[src/rtl/spi_target_byte.sv]
// spi_target_byte
//   Fabric-side SPI target, mode 0 (CPOL=0, CPHA=0), MSB first. All SPI pins are
//   oversampled in the sys_clk domain. Received words are presented on a
//   valid-only interface. Response words are accepted through a one-entry
//   valid/ready holding register.
//
// Ports
//   sys_clk      : system clock, all logic on the rising edge
//   reset_n      : synchronous active-low reset
//   sclk/nss/mosi: asynchronous SPI pins from the master
//   miso         : target-out data bit
//   miso_oe      : high while a frame is active; the pad drives miso only when set
//   rx_data      : last complete received word
//   rx_valid     : 1-cycle pulse when rx_data updates
//   tx_data      : next response word
//   tx_valid     : tx_data offered
//   tx_ready     : holding register empty (transfer on tx_valid & tx_ready)
//   tx_underrun  : 1-cycle pulse when DUMMY_WORD was loaded from an empty holding register
//   frame_active : FSM is in the SHIFT state
module spi_target_byte #(
    parameter int unsigned       DATA_W      = 8,
    parameter int unsigned       SYNC_STAGES = 2,
    parameter logic [DATA_W-1:0] DUMMY_WORD  = {DATA_W{1'b1}}
) (
    input  logic              sys_clk,
    input  logic              reset_n,
    input  logic              sclk,
    input  logic              nss,
    input  logic              mosi,
    output logic              miso,
    output logic              miso_oe,
    output logic [DATA_W-1:0] rx_data,
    output logic              rx_valid,
    input  logic [DATA_W-1:0] tx_data,
    input  logic              tx_valid,
    output logic              tx_ready,
    output logic              tx_underrun,
    output logic              frame_active
);

    localparam int unsigned CNT_W = (DATA_W > 1) ? $clog2(DATA_W) : 1;

    typedef enum logic {
        ST_IDLE,
        ST_SHIFT
    } state_e;

    // Pin synchronisers plus one history flop for edge detection.
    logic [SYNC_STAGES-1:0] sclk_sync_q, nss_sync_q, mosi_sync_q;
    logic                   sclk_hist_q, nss_hist_q;
    logic                   sclk_s, nss_s, mosi_s;
    logic                   sclk_rise, sclk_fall, nss_rise, nss_fall;

    // Holding register and shifters.
    logic [DATA_W-1:0] hold_q;
    logic              hold_full_q;
    logic [DATA_W-2:0] shift_tx_q;   // bits still to be sent after the one on miso
    logic [DATA_W-2:0] rx_shift_q;
    logic [CNT_W-1:0]  bit_cnt_q;
    logic              word_done_q;
    state_e            state_q;

    logic              miso_q, miso_oe_q, rx_valid_q, tx_underrun_q, frame_active_q;
    logic [DATA_W-1:0] rx_data_q;

    logic              load_d;
    logic              tx_write_d;
    logic [DATA_W-1:0] next_word_d;

    assign sclk_s = sclk_sync_q[SYNC_STAGES-1];
    assign nss_s  = nss_sync_q[SYNC_STAGES-1];
    assign mosi_s = mosi_sync_q[SYNC_STAGES-1];

    assign sclk_rise = sclk_s & ~sclk_hist_q;
    assign sclk_fall = ~sclk_s & sclk_hist_q;
    assign nss_rise  = nss_s & ~nss_hist_q;
    assign nss_fall  = ~nss_s & nss_hist_q;

    // nss flops reset low: a select held low through reset looks like "no edge"
    // until the master deselects and selects again.
    always_ff @(posedge sys_clk) begin
        if (!reset_n) begin
            sclk_sync_q <= '0;
            nss_sync_q  <= '0;
            mosi_sync_q <= '0;
            sclk_hist_q <= 1'b0;
            nss_hist_q  <= 1'b0;
        end else begin
            sclk_sync_q <= {sclk_sync_q[SYNC_STAGES-2:0], sclk};
            nss_sync_q  <= {nss_sync_q[SYNC_STAGES-2:0], nss};
            mosi_sync_q <= {mosi_sync_q[SYNC_STAGES-2:0], mosi};
            sclk_hist_q <= sclk_s;
            nss_hist_q  <= nss_s;
        end
    end

    // A load happens at frame start and on the sclk fall after a completed word;
    // nss rise wins over a coincident sclk fall, so no load then.
    always_comb begin
        load_d      = ((state_q == ST_IDLE) && nss_fall) ||
                      ((state_q == ST_SHIFT) && !nss_rise && sclk_fall && word_done_q);
        tx_write_d  = tx_valid && !hold_full_q;
        next_word_d = hold_full_q ? hold_q : DUMMY_WORD;
    end

    // A write coinciding with a load from an empty register is still captured;
    // the load itself sees the old empty state and takes DUMMY_WORD.
    always_ff @(posedge sys_clk) begin
        if (!reset_n) begin
            hold_q      <= '0;
            hold_full_q <= 1'b0;
        end else if (load_d && hold_full_q) begin
            hold_full_q <= 1'b0;
        end else if (tx_write_d) begin
            hold_q      <= tx_data;
            hold_full_q <= 1'b1;
        end
    end

    always_ff @(posedge sys_clk) begin
        if (!reset_n) begin
            state_q        <= ST_IDLE;
            miso_q         <= 1'b0;
            miso_oe_q      <= 1'b0;
            rx_data_q      <= '0;
            rx_valid_q     <= 1'b0;
            tx_underrun_q  <= 1'b0;
            frame_active_q <= 1'b0;
            bit_cnt_q      <= '0;
            word_done_q    <= 1'b0;
            shift_tx_q     <= '0;
            rx_shift_q     <= '0;
        end else begin
            rx_valid_q    <= 1'b0;
            tx_underrun_q <= 1'b0;
            case (state_q)
                ST_IDLE: begin
                    if (nss_fall) begin
                        shift_tx_q     <= next_word_d[DATA_W-2:0];
                        miso_q         <= next_word_d[DATA_W-1];
                        tx_underrun_q  <= ~hold_full_q;
                        miso_oe_q      <= 1'b1;
                        frame_active_q <= 1'b1;
                        bit_cnt_q      <= '0;
                        word_done_q    <= 1'b0;
                        state_q        <= ST_SHIFT;
                    end
                end
                ST_SHIFT: begin
                    if (nss_rise) begin
                        miso_q         <= 1'b0;
                        miso_oe_q      <= 1'b0;
                        frame_active_q <= 1'b0;
                        bit_cnt_q      <= '0;
                        word_done_q    <= 1'b0;
                        state_q        <= ST_IDLE;
                    end else if (sclk_rise) begin
                        rx_shift_q <= {rx_shift_q[DATA_W-3:0], mosi_s};
                        if (bit_cnt_q == CNT_W'(DATA_W - 1)) begin
                            rx_data_q   <= {rx_shift_q, mosi_s};
                            rx_valid_q  <= 1'b1;
                            bit_cnt_q   <= '0;
                            word_done_q <= 1'b1;
                        end else begin
                            bit_cnt_q <= bit_cnt_q + CNT_W'(1);
                        end
                    end else if (sclk_fall) begin
                        if (word_done_q) begin
                            shift_tx_q    <= next_word_d[DATA_W-2:0];
                            miso_q        <= next_word_d[DATA_W-1];
                            tx_underrun_q <= ~hold_full_q;
                            word_done_q   <= 1'b0;
                        end else begin
                            miso_q     <= shift_tx_q[DATA_W-2];
                            shift_tx_q <= {shift_tx_q[DATA_W-3:0], 1'b0};
                        end
                    end
                end
                default: state_q <= ST_IDLE;
            endcase
        end
    end

    assign miso         = miso_q;
    assign miso_oe      = miso_oe_q;
    assign rx_data      = rx_data_q;
    assign rx_valid     = rx_valid_q;
    assign tx_ready     = ~hold_full_q;
    assign tx_underrun  = tx_underrun_q;
    assign frame_active = frame_active_q;

endmodule
[config.mk]
export PLATFORM = asap7
export DESIGN_NAME = spi_target_byte
export DESIGN_NICKNAME = d
export VERILOG_FILES = /design/src/rtl/spi_target_byte.sv
export SDC_FILE = /design/constraint.sdc
export NUM_CORES = 1
export LEC_CHECK = 0
export BUFFER_PORTS_ARGS = -buffer_cell BUFx2_ASAP7_75t_R
export CAP_MARGIN = 20
export CELL_PAD_IN_SITES_DETAIL_PLACEMENT = 1
export CELL_PAD_IN_SITES_GLOBAL_PLACEMENT = 2
export CORE_ASPECT_RATIO = 1.1
export CORE_MARGIN = 2
export CORE_UTILIZATION = 30
export CORNER = WC
export DETAILED_ROUTE_END_ITERATION = 10
export PLACE_DENSITY_LB_ADDON = 0.2
export SYNTH_ARGS = -nofsm -noshare
export SYNTH_HDL_FRONTEND = slang
export SYNTH_SLANG_ARGS = --single-unit
export TNS_END_PERCENT = 1
[constraint.sdc]
# times in ps, capacitances in fF
create_clock -name sys_clk -period 350 [get_ports sys_clk]
set_input_delay 0 -clock sys_clk [delete_from_list [all_inputs] [get_ports sys_clk]]
set_output_delay 0 -clock sys_clk [all_outputs]
set_load 1 [all_outputs]
# [Yosys cells after proc, flatten, opt, wreduce, memory -nomap -nowiden]
# Cells that the tools add are included.
[totals] regBits=48 in_bits=14 out_inout_bits=14
[classes] add_sub_neg=1 n_eq_ne=11 muxes=37 n_bitwise=14 reduce_logical=19
[op_table] op="7-bit 2-to-1 mux" n=5
[op_table] op="1-bit 2-to-1 mux" n=20
[op_table] op="7-bit case mux with 2 select lines" n=1
[op_table] op="3-bit 2-to-1 mux" n=4
[op_table] op="2-bit != test, second input constant" n=5
[op_table] op="1-bit NOT" n=10
[op_table] op="1-bit case mux with 2 select lines" n=5
[op_table] op="3-bit != test, second input constant" n=3
[op_table] op="3-bit AND reduction" n=3
[op_table] op="8-bit 2-to-1 mux" n=1
[op_table] op="4-bit AND reduction" n=2
[op_table] op="1-bit logical AND" n=6
[op_table] op="3-bit case mux with 2 select lines" n=1
[op_table] op="2-bit AND reduction" n=3
[op_table] op="1-bit bitwise AND" n=4
[op_table] op="4-bit by 3-bit != test with 1-bit output, second input constant" n=1
[op_table] op="4-bit != test, second input constant" n=1
[op_table] op="4-bit OR reduction" n=1
[op_table] op="3-bit by 1-bit adder with 3-bit output, second input constant" n=1
[op_table] op="3-bit equality test, second input constant" n=1
[op_table] op="1-bit logical NOT" n=2
[op_table] op="2-bit OR reduction" n=1
[op_table] op="1-bit logical OR" n=1

# [Depth between registers and ports, before layout]
# Gate-level depths: netlist of the first run.
[depth] depth_word=10 depth_mapped=6 mapped_depth_nobuf=4

# [Worst setup path after synthesis of the first run]
# OpenSTA, ideal clock, no wires.
[synth_path] path_type="flip-flop to flip-flop" startpoint="reg nss_sync_q[1]" endpoint="reg rx_shift_q[6]" setup_ps=7.9 t_arrival_ps=353.0 setup_slack_ps=-11.0 path_stages_with_launch=7 path_buffers=2 synth_period_minus_slack_ps=361.0 cell_sequence="DFFHQNx1 -> INVx4 -> AO21x2 -> BUFx5 -> OR3x1 -> OA211x2 -> BUFx6f"
[synth_between] elab_chain_len=3
[synth_lines] item="start, declared" line="49" source="logic [SYNC_STAGES-1:0] sclk_sync_q, nss_sync_q, mosi_sync_q;"
[synth_lines] item="start signal, assigned" line="90" source="nss_sync_q <= {nss_sync_q[SYNC_STAGES-2:0], nss};"
[synth_lines] item="1-bit bitwise AND" line="76" source="assign nss_rise = nss_s & ~nss_hist_q;"
[synth_lines] item="1-bit NOT (no source line)"
[synth_lines] item="3-bit AND reduction (no source line)"
[synth_lines] item="end signal, assigned" line="158" source="rx_shift_q <= {rx_shift_q[DATA_W-3:0], mosi_s};"
[synth_lines] item="end, declared" line="58" source="logic [DATA_W-2:0] rx_shift_q;"
# No other way between the ends.
# A chain may end at the register's enable or synchronous reset.

# [Final worst setup path of the first run]
[layout_path] startpoint="reg state_q" endpoint="reg shift_tx_q[2]"
[layout_between] elab_chain_len=3 elab_cells_between_ends=7 classes_between="eq/ne: 4; mux: 1; bitwise: 1; reduce/logical: 1"
[layout_lines] item="start, declared" line="61" source="state_e state_q;"
[layout_lines] item="start signal, assigned" line="122" source="state_q <= ST_IDLE;"
[layout_lines] item="start signal, assigned" line="146" source="state_q <= ST_SHIFT;"
[layout_lines] item="start signal, assigned" line="156" source="state_q <= ST_IDLE;"
[layout_lines] item="1-bit NOT"
[layout_lines] item="2-bit != test (no source line)"
[layout_lines] item="4-bit AND reduction (no source line)"
[layout_lines] item="end signal, assigned" line="139" source="shift_tx_q <= next_word_d[DATA_W-2:0];"
[layout_lines] item="end signal, assigned" line="169" source="shift_tx_q <= next_word_d[DATA_W-2:0];"
[layout_lines] item="end signal, assigned" line="175" source="shift_tx_q <= {shift_tx_q[DATA_W-3:0], 1'b0};"
[layout_lines] item="end, declared" line="57" source="logic [DATA_W-2:0] shift_tx_q;"
# Several ways; a longest one is shown, not always the timed one.

==> results.sh, run 1 <==
export IMPL_overflow=0
export IMPL_yosysWarnings=1
export IMPL_synth_nets=262
export IMPL_antenna_left=0
export IMPL_port_buffers=27
export IMPL_grt_max_degree=26
export IMPL_start_util_pct=30.79
export IMPL_netlist_area_leader_share_pct=42.37
export IMPL_grtUsageTotal_pct=4.003
export IMPL_yosys_top_cells_area="DFFHQNx1 (42%), OA211x2 (13%), BUFx2 (5.1%), AOI211x1 (4.8%), INVx1 (4.0%)"
export IMPL_cp_arrival_ps=403
export IMPL_p_leak_nw=477.4
export IMPL_max_freq_mhz=2944
export IMPL_clk_pin_slew_worst_paths_ps=44
export IMPL_syn_to_final_growth_pct=18.09
export IMPL_ys_ff_latch=48
export IMPL_core_um2=107.3
export IMPL_synth_top_cells_by_count="DFFHQNx1 (48), OA211x2 (38), INVx1 (30)"
export IMPL_wirelength_um=675
export IMPL_drt_initial_drc_count=49
export IMPL_wl_m3_um=338
export IMPL_start_kind="flip-flop"
export IMPL_htreeDepth=2
export IMPL_synth_area_um2=33.04
export IMPL_via_per_inst=5.875
export IMPL_rsz0062_at_grt="true"
export IMPL_slew_headroom_pct=44.32
export IMPL_clock_root_buffer="BUFx4"
export IMPL_min_path_type="primary input to flip-flop"
export IMPL_final_util_pct=36.36
export IMPL_drc_errors=0
export IMPL_diodes=0
export IMPL_yosysTopAreaCell="DFFHQNx1"
export IMPL_ys_flop_type="DFFHQNx1"
export IMPL_postSynthAreaPerCell_um2=0.1332
export IMPL_hold_violations=0
export IMPL_numCtsBuffers=5
export IMPL_drive_gt1_share_pct=51.53
export IMPL_num_fill_cells=639
export IMPL_syn_inst=248
export IMPL_reg2reg_setup_slack_ps=10
export IMPL_finalCritPeriodShare_pct=97.05
export IMPL_wl_m4_um=27
export IMPL_p_per_area_mw_per_mm2=6737
export IMPL_hpwl_um=462.4
export IMPL_clk_path_buf_depth=2
export IMPL_hold_ws_ps=9.693
export IMPL_cp_end_kind="flip-flop"
export IMPL_setup_violations=0
export IMPL_crit_fanout=22
export IMPL_cts_tree="built"
export IMPL_fp_dieArea_um2=210.2
export IMPL_crit_required_ps=414
export IMPL_yosysSeqAreaShare_pct=42.37
export IMPL_cts_sinks=48
export IMPL_fp_dieW_um=14.01
export IMPL_crit_type="flip-flop to flip-flop"
export IMPL_synth_distinct_cells=30
export IMPL_fp_row_count=40
export IMPL_ios=28
export IMPL_drt_m2_wl_um=284
export IMPL_outcome="complete, no violations"
export IMPL_ir_drop_v=0.001846
export IMPL_clk_latency_ps=86
export IMPL_tightestPinTransition_ps=178.2
export IMPL_nets=308
export IMPL_grt_first_pass_wirelength_um=1093
export IMPL_gp_routability_congestion=0.5044
export IMPL_fin_crit_ps=339.7
export IMPL_cap_viol_max_count=0
export IMPL_via_count=2203
export IMPL_skew_ps=6.536
export IMPL_detail_route_wl_per_cell_um=1.800
export IMPL_synth_most_common_cell="DFFHQNx1"
export IMPL_drv_slew=0
export IMPL_async_flop_share_pct=0
export IMPL_setup_tns_ps=0
export IMPL_chipHeight_um=15.01
export IMPL_firstDrtPassIters=2
export IMPL_grt_pass1_vias=2257
[path summary, 6_finish.rpt]
kind                                                 from                    endpoint  cells past startpoint
worst max-delay path                   state_q$_SDFF_PN0_  shift_tx_q[2]$_SDFFE_PN0P_                      4
worst min-delay path                           tx_data[2]      hold_q[2]$_SDFFE_PN0P_                      4
worst max register to register         state_q$_SDFF_PN0_  shift_tx_q[2]$_SDFFE_PN0P_                      4
worst min register to register  sclk_sync_q[0]$_SDFF_PN0_   sclk_sync_q[1]$_SDFF_PN0_                      1
[where the power goes]
group / internal (mW) / switching [mW] / total, mW / leakage (nW)
combinational: 0.0191 / 0.0164 / 0.0358 / 330
sequential: 0.133 / 0.00277 / 0.136 / 126
clock: 0.0455 / 0.0460 / 0.0915 / 21.3
total: 0.197 / 0.0652 / 0.263 / 477
[cell usage in the layout (no fill, tap or decap), types with 2 or more instances in the layout]
cell and n:
AND2x2 10, AND3x1 4, AND4x1 2, AO21x1 8
AO32x1 2, AOI211x1 9, AOI22x1 3, BUFx2 72
BUFx3 3, BUFx4 5, DFFHQNx1 48, INVx1 30
INVx2 2, NAND2x1 12, NOR2x1 6, OA211x2 38
OA21x2 6, OAI21x1 2, OR3x1 13, OR4x1 3
OR4x2 5
[through the flow]
step / power (mW) / std cells / area, µm² / setup WS [ps]
2_1_floorplan: 0.1677 / 248 / 33.04 / -10.97
3_3_place_gp: 0.1721 / 335 / 35.37 / 10.81
3_5_place_dp: 0.1721 / 335 / 35.37 / 6.872
4_1_cts: 0.2651 / 374 / 38.77 / 2.043
5_1_grt: 0.2708 / 375 / 39.02 / -0.9637
6_report: 0.2629 / 375 / 39.02 / 10.31
[worst max-delay path, stage by stage, from the launching register on]
cell and delay [ps]:
DFFHQNx1 107, AO21x2 86, BUFx3 52, OA211x2 50, AOI211x1 22
[flip-flops by register name (all words and copies together), names as in the netlist, 2 cells and up]
register	flops
rx_shift_q	7
hold_q	8
shift_tx_q	7
mosi_sync_q	2
rx_data	8
nss_sync_q	2
bit_cnt_q	3
sclk_sync_q	2
[metal layers]
| layer | track usage (%) | share of wire [%] | vias to the layer above |
|---|---|---|---|
| M7 | 0 | 0 | - |
| M6 | 0 | 0 | 0 |
| M5 | 1.441 | 3.7 | 0 |
| M4 | 1.462 | 4.0 | 25 |
| M3 | 8.453 | 50 | 52 |
| M2 | 8.059 | 42 | 1193 |
| M1 | - | - | 933 |
[what timing repair did]
item / 4_1_cts / 5_1_grt
endpoints found under the setup margin: 0 / 14
hold buffers: 31 / 0
hold endpoints to repair: 22 / 0
setup buffers: 0 / 1
gates resized for setup: 0 / 3
[area by class of cell]
cell class | instances | area (µm²) | area share [%]
Timing Repair Buffer | 76 | 5.657 | 14.50
Tap cell | 80 | 2.333 | 5.979
Clock buffer | 6 | 0.9477 | 2.429
Multi-Input combinational cell | 130 | 14.38 | 36.85
Sequential cell | 48 | 14.00 | 35.87
Clock inverter | 2 | 0.1895 | 0.4858
Inverter | 33 | 1.516 | 3.886
[logic make-up after synthesis]
group | after synthesis | synth area share (%)
AO/OA/AOI/OAI | 72 | 26.96
buffers and inverters | 70 | 14.61
AND/OR/NAND/NOR | 58 | 16.06
flip-flops | 48 | 42.37
Note: power is estimated with default switching activity, not from simulation.
==> inputs of run 2 (changes only) <==
--- a/config.mk
+++ b/config.mk
@@ -5,6 +5,7 @@
 export SDC_FILE = /design/constraint.sdc
 export NUM_CORES = 1
 export LEC_CHECK = 0
+export ABC_AREA = 1
 export BUFFER_PORTS_ARGS = -buffer_cell BUFx2_ASAP7_75t_R
 export CAP_MARGIN = 20
 export CELL_PAD_IN_SITES_DETAIL_PLACEMENT = 1
==> results.sh, run 2 <==
export IMPL_synth_distinct_cells=22
export IMPL_ir_drop_v=0.002115
export IMPL_start_util_pct=30.82
export IMPL_cap_viol_max_count=0
export IMPL_final_common_cell="BUFx2"
export IMPL_drive_gt1_share_pct=35.22
export IMPL_wl_m3_um=297
export IMPL_hold_violations=0
export IMPL_synth_most_common_cell="DFFHQNx1"
export IMPL_hold_ws_ps=10.76
export IMPL_crit_type="flip-flop to flip-flop"
export IMPL_syn_inst=272
export IMPL_cp_end_kind="flip-flop"
export IMPL_synth_area_um2=34.64
export IMPL_diodes=0
export IMPL_port_buffers=27
export IMPL_cp_slowest_cell="DFFHQNx1"
export IMPL_via_per_inst=5.218
export IMPL_synth_nets=286
export IMPL_grt_pass1_vias=2237
export IMPL_via_count=2176
export IMPL_core_um2=112.4
export IMPL_p_per_area_mw_per_mm2=5669
export IMPL_netlist_area_leader_share_pct=40.40
export IMPL_hpwl_um=447.7
export IMPL_postSynthAreaPerCell_um2=0.1274
export IMPL_setup_violations=0
export IMPL_holdPathEnd="shift_tx_q[5]$_SDFFE_PN0P_"
export IMPL_crit_path_frequent_cell="OAI21x1"
export IMPL_numCtsBuffers=5
export IMPL_crit_fanout=5
export IMPL_nets=348
export IMPL_detail_route_wl_per_cell_um=1.458
export IMPL_max_stage_delay_ps=110
export IMPL_syn_to_final_growth_pct=21.55
export IMPL_layout_common_cells="BUFx2 (67), DFFHQNx1 (48), INVx1 (45)"
export IMPL_critical_path_cell_chain="INVx2 -> OAI21x1 -> BUFx2 -> OAI21x1 -> NAND2x1 -> AOI21x1"
export IMPL_skew_ps=4.897
export IMPL_yosysSeqAreaShare_pct=40.40
export IMPL_yosysTopAreaCell="DFFHQNx1"
export IMPL_ios=28
export IMPL_gp_routability_congestion=0.5130
export IMPL_cts_sinks=48
export IMPL_num_fill_cells=688
export IMPL_async_flop_share_pct=0
export IMPL_tightestPinTransition_ps=131.8
export IMPL_holdPathStages=4
export IMPL_ys_ff_latch=48
export IMPL_p_total_mw=0.2387
export IMPL_place_ws_ps=8.441
export IMPL_max_freq_mhz=3004
export IMPL_outcome="complete, no violations"
export IMPL_fin_area_um2=42.11
export IMPL_firstDrtPassIters=3
export IMPL_fp_dieW_um=14.25
export IMPL_yosysWarnings=1
export IMPL_ys_flop_type="DFFHQNx1"
export IMPL_wirelength_um=608
export IMPL_fp_dieArea_um2=217.5
export IMPL_grt_first_pass_wirelength_um=1035
export IMPL_drv_slew=0
export IMPL_grt_max_degree=24
export IMPL_slew_headroom_pct=58.80
export IMPL_clk_latency_ps=83
export IMPL_placed_cell_area_um2=39.02
export IMPL_drc_errors=0
export IMPL_min_path_type="primary input to flip-flop"
export IMPL_r2r_start="state_q$_SDFF_PN0_"
export IMPL_final_setup_worst_slack_ps=17.07
export IMPL_crit_required_ps=413
export IMPL_worst_r2r_path_depth=6
export IMPL_htreeDepth=2
export IMPL_overflow=0
export IMPL_start_kind="flip-flop"
export IMPL_wl_m4_um=31
export IMPL_cts_tree="built"
export IMPL_drt_m2_wl_um=262
export IMPL_final_util_pct=37.47
export IMPL_fp_row_count=41
export IMPL_yosys_top_cells_area="DFFHQNx1 (40%), AOI21x1 (9.1%), NOR2x1 (8.3%), OAI21x1 (7.7%), NAND2x1 (6.8%)"
export IMPL_grtUsageTotal_pct=3.691
export IMPL_reg2reg_setup_slack_ps=17
export IMPL_cp_arrival_ps=395
export IMPL_clk_path_buf_depth=2
export IMPL_clk_pin_slew_worst_paths_ps=40
export IMPL_finalCritPeriodShare_pct=95.12
export IMPL_antenna_left=0
export IMPL_worstReg2RegEnd="word_done_q$_SDFFE_PN0P_"
export IMPL_clock_root_buffer="BUFx4"
export IMPL_min_from="reset_n"
export IMPL_chipHeight_um=15.27
export IMPL_drt_initial_drc_count=41
export IMPL_synth_top_cells_by_count="DFFHQNx1 (48), INVx1 (46), NOR2x1 (33)"
export IMPL_p_leak_nw=504.9
export IMPL_fin_crit_ps=332.9
-- run 2: worst max path at each step --
stage | from | cells past startpoint | end
final | state_q$_SDFF_PN0_ | 6 | word_done_q$_SDFFE_PN0P_
after global routing | nss_sync_q[1]$_SDFF_PN0_ | 7 | shift_tx_q[3]$_SDFFE_PN0P_
after CTS | nss_sync_q[1]$_SDFF_PN0_ | 5 | shift_tx_q[3]$_SDFFE_PN0P_
after detailed placement | nss_sync_q[1]$_SDFF_PN0_ | 5 | shift_tx_q[0]$_SDFFE_PN0P_
after global placement | nss_sync_q[1]$_SDFF_PN0_ | 5 | hold_full_q$_SDFFE_PP0P_
after floorplan | nss_sync_q[1]$_SDFF_PN0_ | 6 | rx_data[5]$_SDFFE_PN0P_
-- run 2: worst max-delay path: cells and delay by family (launching register included) --
family          cells  cell delay, ps
buf+inv             2              91
compound gates      3              90
flops               1             110
simple gates        1              21
-- run 2: per-layer routing --
layer	share of wire, %	up-vias	track usage [%]
M7	0	-	0
M6	0	0	0
M5	2.6	0	1.174
M4	5.1	21	1.537
M3	49	39	7.315
M2	43	1146	7.977
M1	-	970	-
-- run 2: timing repair --
action,CTS,global route
setup buffers,0,2
gates resized for setup,0,2
hold buffers,27,0
endpoints found under the setup margin,0,12
hold endpoints to repair,22,0
-- run 2: cell families (layout without fill, tap and decap cells) --
logic type / count (synthesis) / count (layout) / synth area share, %
xor gates and xnor gates: 1 / 1 / 0.4630
buffers and inverters: 67 / 130 / 10.94
and+or+nand+nor: 80 / 80 / 22.94
AOI/OAI and AO/OA: 76 / 76 / 25.25
DFF: 48 / 48 / 40.40
-- run 2: stage by stage --
stage               setup TNS [ps]  std cells
global placement                 0        380
global route                -1.193        417
CTS                              0        415
detailed placement               0        380
finish                           0        417
floorplan                   -76.88        272
-- run 2: final cells by class --
cell class | count | area [µm²] | share of cell area, %
tap | 82 | 2.391 | 5.679
clock buffer | 8 | 0.7727 | 1.835
inverter | 49 | 2.216 | 5.263
sequential | 48 | 14.00 | 33.24
timing repair buffer | 73 | 5.876 | 13.95
multi-input combinational | 157 | 16.85 | 40.03
-- run 2: where the power goes --
part / internal (mW) / switching, mW
sequential: 0.133 / 0.00349
combinational: 0.0167 / 0.0173
clock: 0.0286 / 0.0392
total: 0.178 / 0.0601
==> inputs of run 3 (changes only) <==
--- a/config.mk
+++ b/config.mk
@@ -12,7 +12,7 @@
 export CELL_PAD_IN_SITES_GLOBAL_PLACEMENT = 2
 export CORE_ASPECT_RATIO = 1.1
 export CORE_MARGIN = 2
-export CORE_UTILIZATION = 30
+export CORE_UTILIZATION = 35
 export CORNER = WC
 export DETAILED_ROUTE_END_ITERATION = 10
 export PLACE_DENSITY_LB_ADDON = 0.2
==> results.sh, run 3 (synthesis results as in run 2) <==
export IMPL_crit_type="flip-flop to flip-flop"
export IMPL_dpl_cell_count=375
export IMPL_final_common_cell="BUFx2"
export IMPL_hold_violations=0
export IMPL_setup_violations=0
export IMPL_core_um2=96.40
export IMPL_finalCritPeriodShare_pct=96.37
export IMPL_fp_row_count=38
export IMPL_chipHeight_um=14.43
export IMPL_outcome="complete, no violations"
export IMPL_firstDrtPassIters=4
export IMPL_slew_headroom_pct=53.28
export IMPL_cp_slowest_cell="DFFHQNx1"
export IMPL_max_stage_delay_ps=111
export IMPL_rsz0062_at_grt="true"
export IMPL_final_setup_worst_slack_ps=12.70
export IMPL_via_count=2287
export IMPL_wirelength_um=623
export IMPL_hpwl_um=442.4
export IMPL_drc_errors=0
export IMPL_htreeDepth=2
export IMPL_gp_routability_congestion=0.5142
export IMPL_clock_root_buffer="BUFx2"
export IMPL_detail_route_wl_per_cell_um=1.483
export IMPL_cts_tree="built"
export IMPL_diodes=0
export IMPL_grtUsageTotal_pct=4.144
export IMPL_finalNonFillerCells=420
export IMPL_p_per_area_mw_per_mm2=5474
export IMPL_p_leak_nw=510.3
export IMPL_fin_crit_ps=337.3
export IMPL_min_path_type="primary input to flip-flop"
export IMPL_clk_latency_ps=84
export IMPL_fp_dieArea_um2=194.6
export IMPL_clk_path_buf_depth=2
export IMPL_start_util_pct=35.93
export IMPL_cts_sinks=48
export IMPL_syn_to_final_growth_pct=22.26
export IMPL_drv_slew=0
export IMPL_skew_ps=8.586
export IMPL_port_buffers=27
export IMPL_fp_dieW_um=13.49
export IMPL_antenna_left=0
export IMPL_max_freq_mhz=2965
export IMPL_numCtsBuffers=5
export IMPL_via_per_inst=5.445
export IMPL_crit_fanout=9
export IMPL_overflow=0
export IMPL_grt_first_pass_wirelength_um=1057
export IMPL_tightestPinTransition_ps=149.5
export IMPL_reg2reg_setup_slack_ps=13
export IMPL_cp_end_kind="flip-flop"
export IMPL_grt_max_degree=24
export IMPL_place_ws_ps=14.66
export IMPL_drive_gt1_share_pct=37.50
export IMPL_ios=28
export IMPL_clk_pin_slew_worst_paths_ps=64
export IMPL_ir_drop_v=0.002119
export IMPL_cp_arrival_ps=400
export IMPL_nets=358
export IMPL_cap_viol_max_count=0
export IMPL_critical_path_cell_chain="INVx3 -> AOI21x1 -> NAND2x2 -> BUFx6f -> NOR2x1 -> OA21x2"
export IMPL_crit_required_ps=413
export IMPL_start_kind="flip-flop"
export IMPL_drt_initial_drc_count=26
export IMPL_grt_pass1_vias=2317
export IMPL_layout_common_cells="BUFx2 (79), DFFHQNx1 (48), INVx1 (43)"
==> run 3: changes by cell type in the layout (fill, tap and decap cells not counted), sizes merged <==
cell | before | now
BUF | 81 | 90
==> run 3: layout make-up <==
cell class | count | area [µm²]
fillers | 668 | 54.05
multi-input cells | 157 | 16.85
flip-flops and latches | 48 | 14.00
repair buffers | 83 | 6.444
inverters | 49 | 2.245
well taps | 76 | 2.216
clock buffers | 7 | 0.5978
==> run 3: report_power, final <==
| group | total, mW | internal, mW | switching (mW) |
|---|---|---|---|
| clock network | 0.0587 | 0.0196 | 0.0391 |
| logic | 0.0366 | 0.0181 | 0.0181 |
| registers | 0.137 | 0.133 | 0.00359 |
| total | 0.232 | 0.171 | 0.0608 |
==> run 3: metal layers <==
| metal | routed length, µm | global-route usage (%) | share of wire, % |
|---|---|---|---|
| M7 | 0 | 0 | 0 |
| M6 | 0 | 0 | 0 |
| M5 | 19 | 1.252 | 3.0 |
| M4 | 40 | 1.896 | 6.4 |
| M3 | 300 | 8.332 | 48 |
| M2 | 263 | 8.718 | 42 |
==> run 3: per-stage QoR <==
| step | util, % | total power, mW | area, µm² | hold slack, ps | TNS (ps) |
|---|---|---|---|---|---|
| 6_report | 43.94 | 0.2318 | 42.35 | 11.99 | 0 |
| 5_1_grt | 43.94 | 0.2401 | 42.35 | 2.856 | -3.419 |
| 4_1_cts | 43.59 | 0.2337 | 42.02 | 0.6814 | 0 |
| 3_5_place_dp | 40.32 | 0.1722 | 38.87 | 35.48 | 0 |
| 3_3_place_gp | 40.32 | 0.1721 | 38.87 | 35.48 | 0 |
| 2_1_floorplan | - | 0.1673 | 34.64 | 9.625 | -76.88 |
==> run 3: final timing paths <==
kind / endpoint / cells after the start / from
max: rx_shift_q[0]$_SDFFE_PN0P_ / 6 / nss_sync_q[1]$_SDFF_PN0_
min: nss_sync_q[0]$_SDFF_PN0_ / 5 / nss
max reg2reg: rx_shift_q[0]$_SDFFE_PN0P_ / 6 / nss_sync_q[1]$_SDFF_PN0_
min reg2reg: sclk_sync_q[1]$_SDFF_PN0_ / 1 / sclk_sync_q[0]$_SDFF_PN0_
==> run 3: critical path, delay by kind of cell (launching register included) <==
family	cells	cell delay, ps
AOI/OAI and AO/OA	2	82
buffers and inverters	2	66
DFF	1	111
and+or+nand+nor	2	54
==> run 3: repair_timing <==
action | CTS | global route
hold buffers | 35 | 1
hold endpoints to repair | 24 | 1
resized for setup | 0 | 3
endpoints found under the setup margin | 0 | 19
setup buffers | 0 | 2
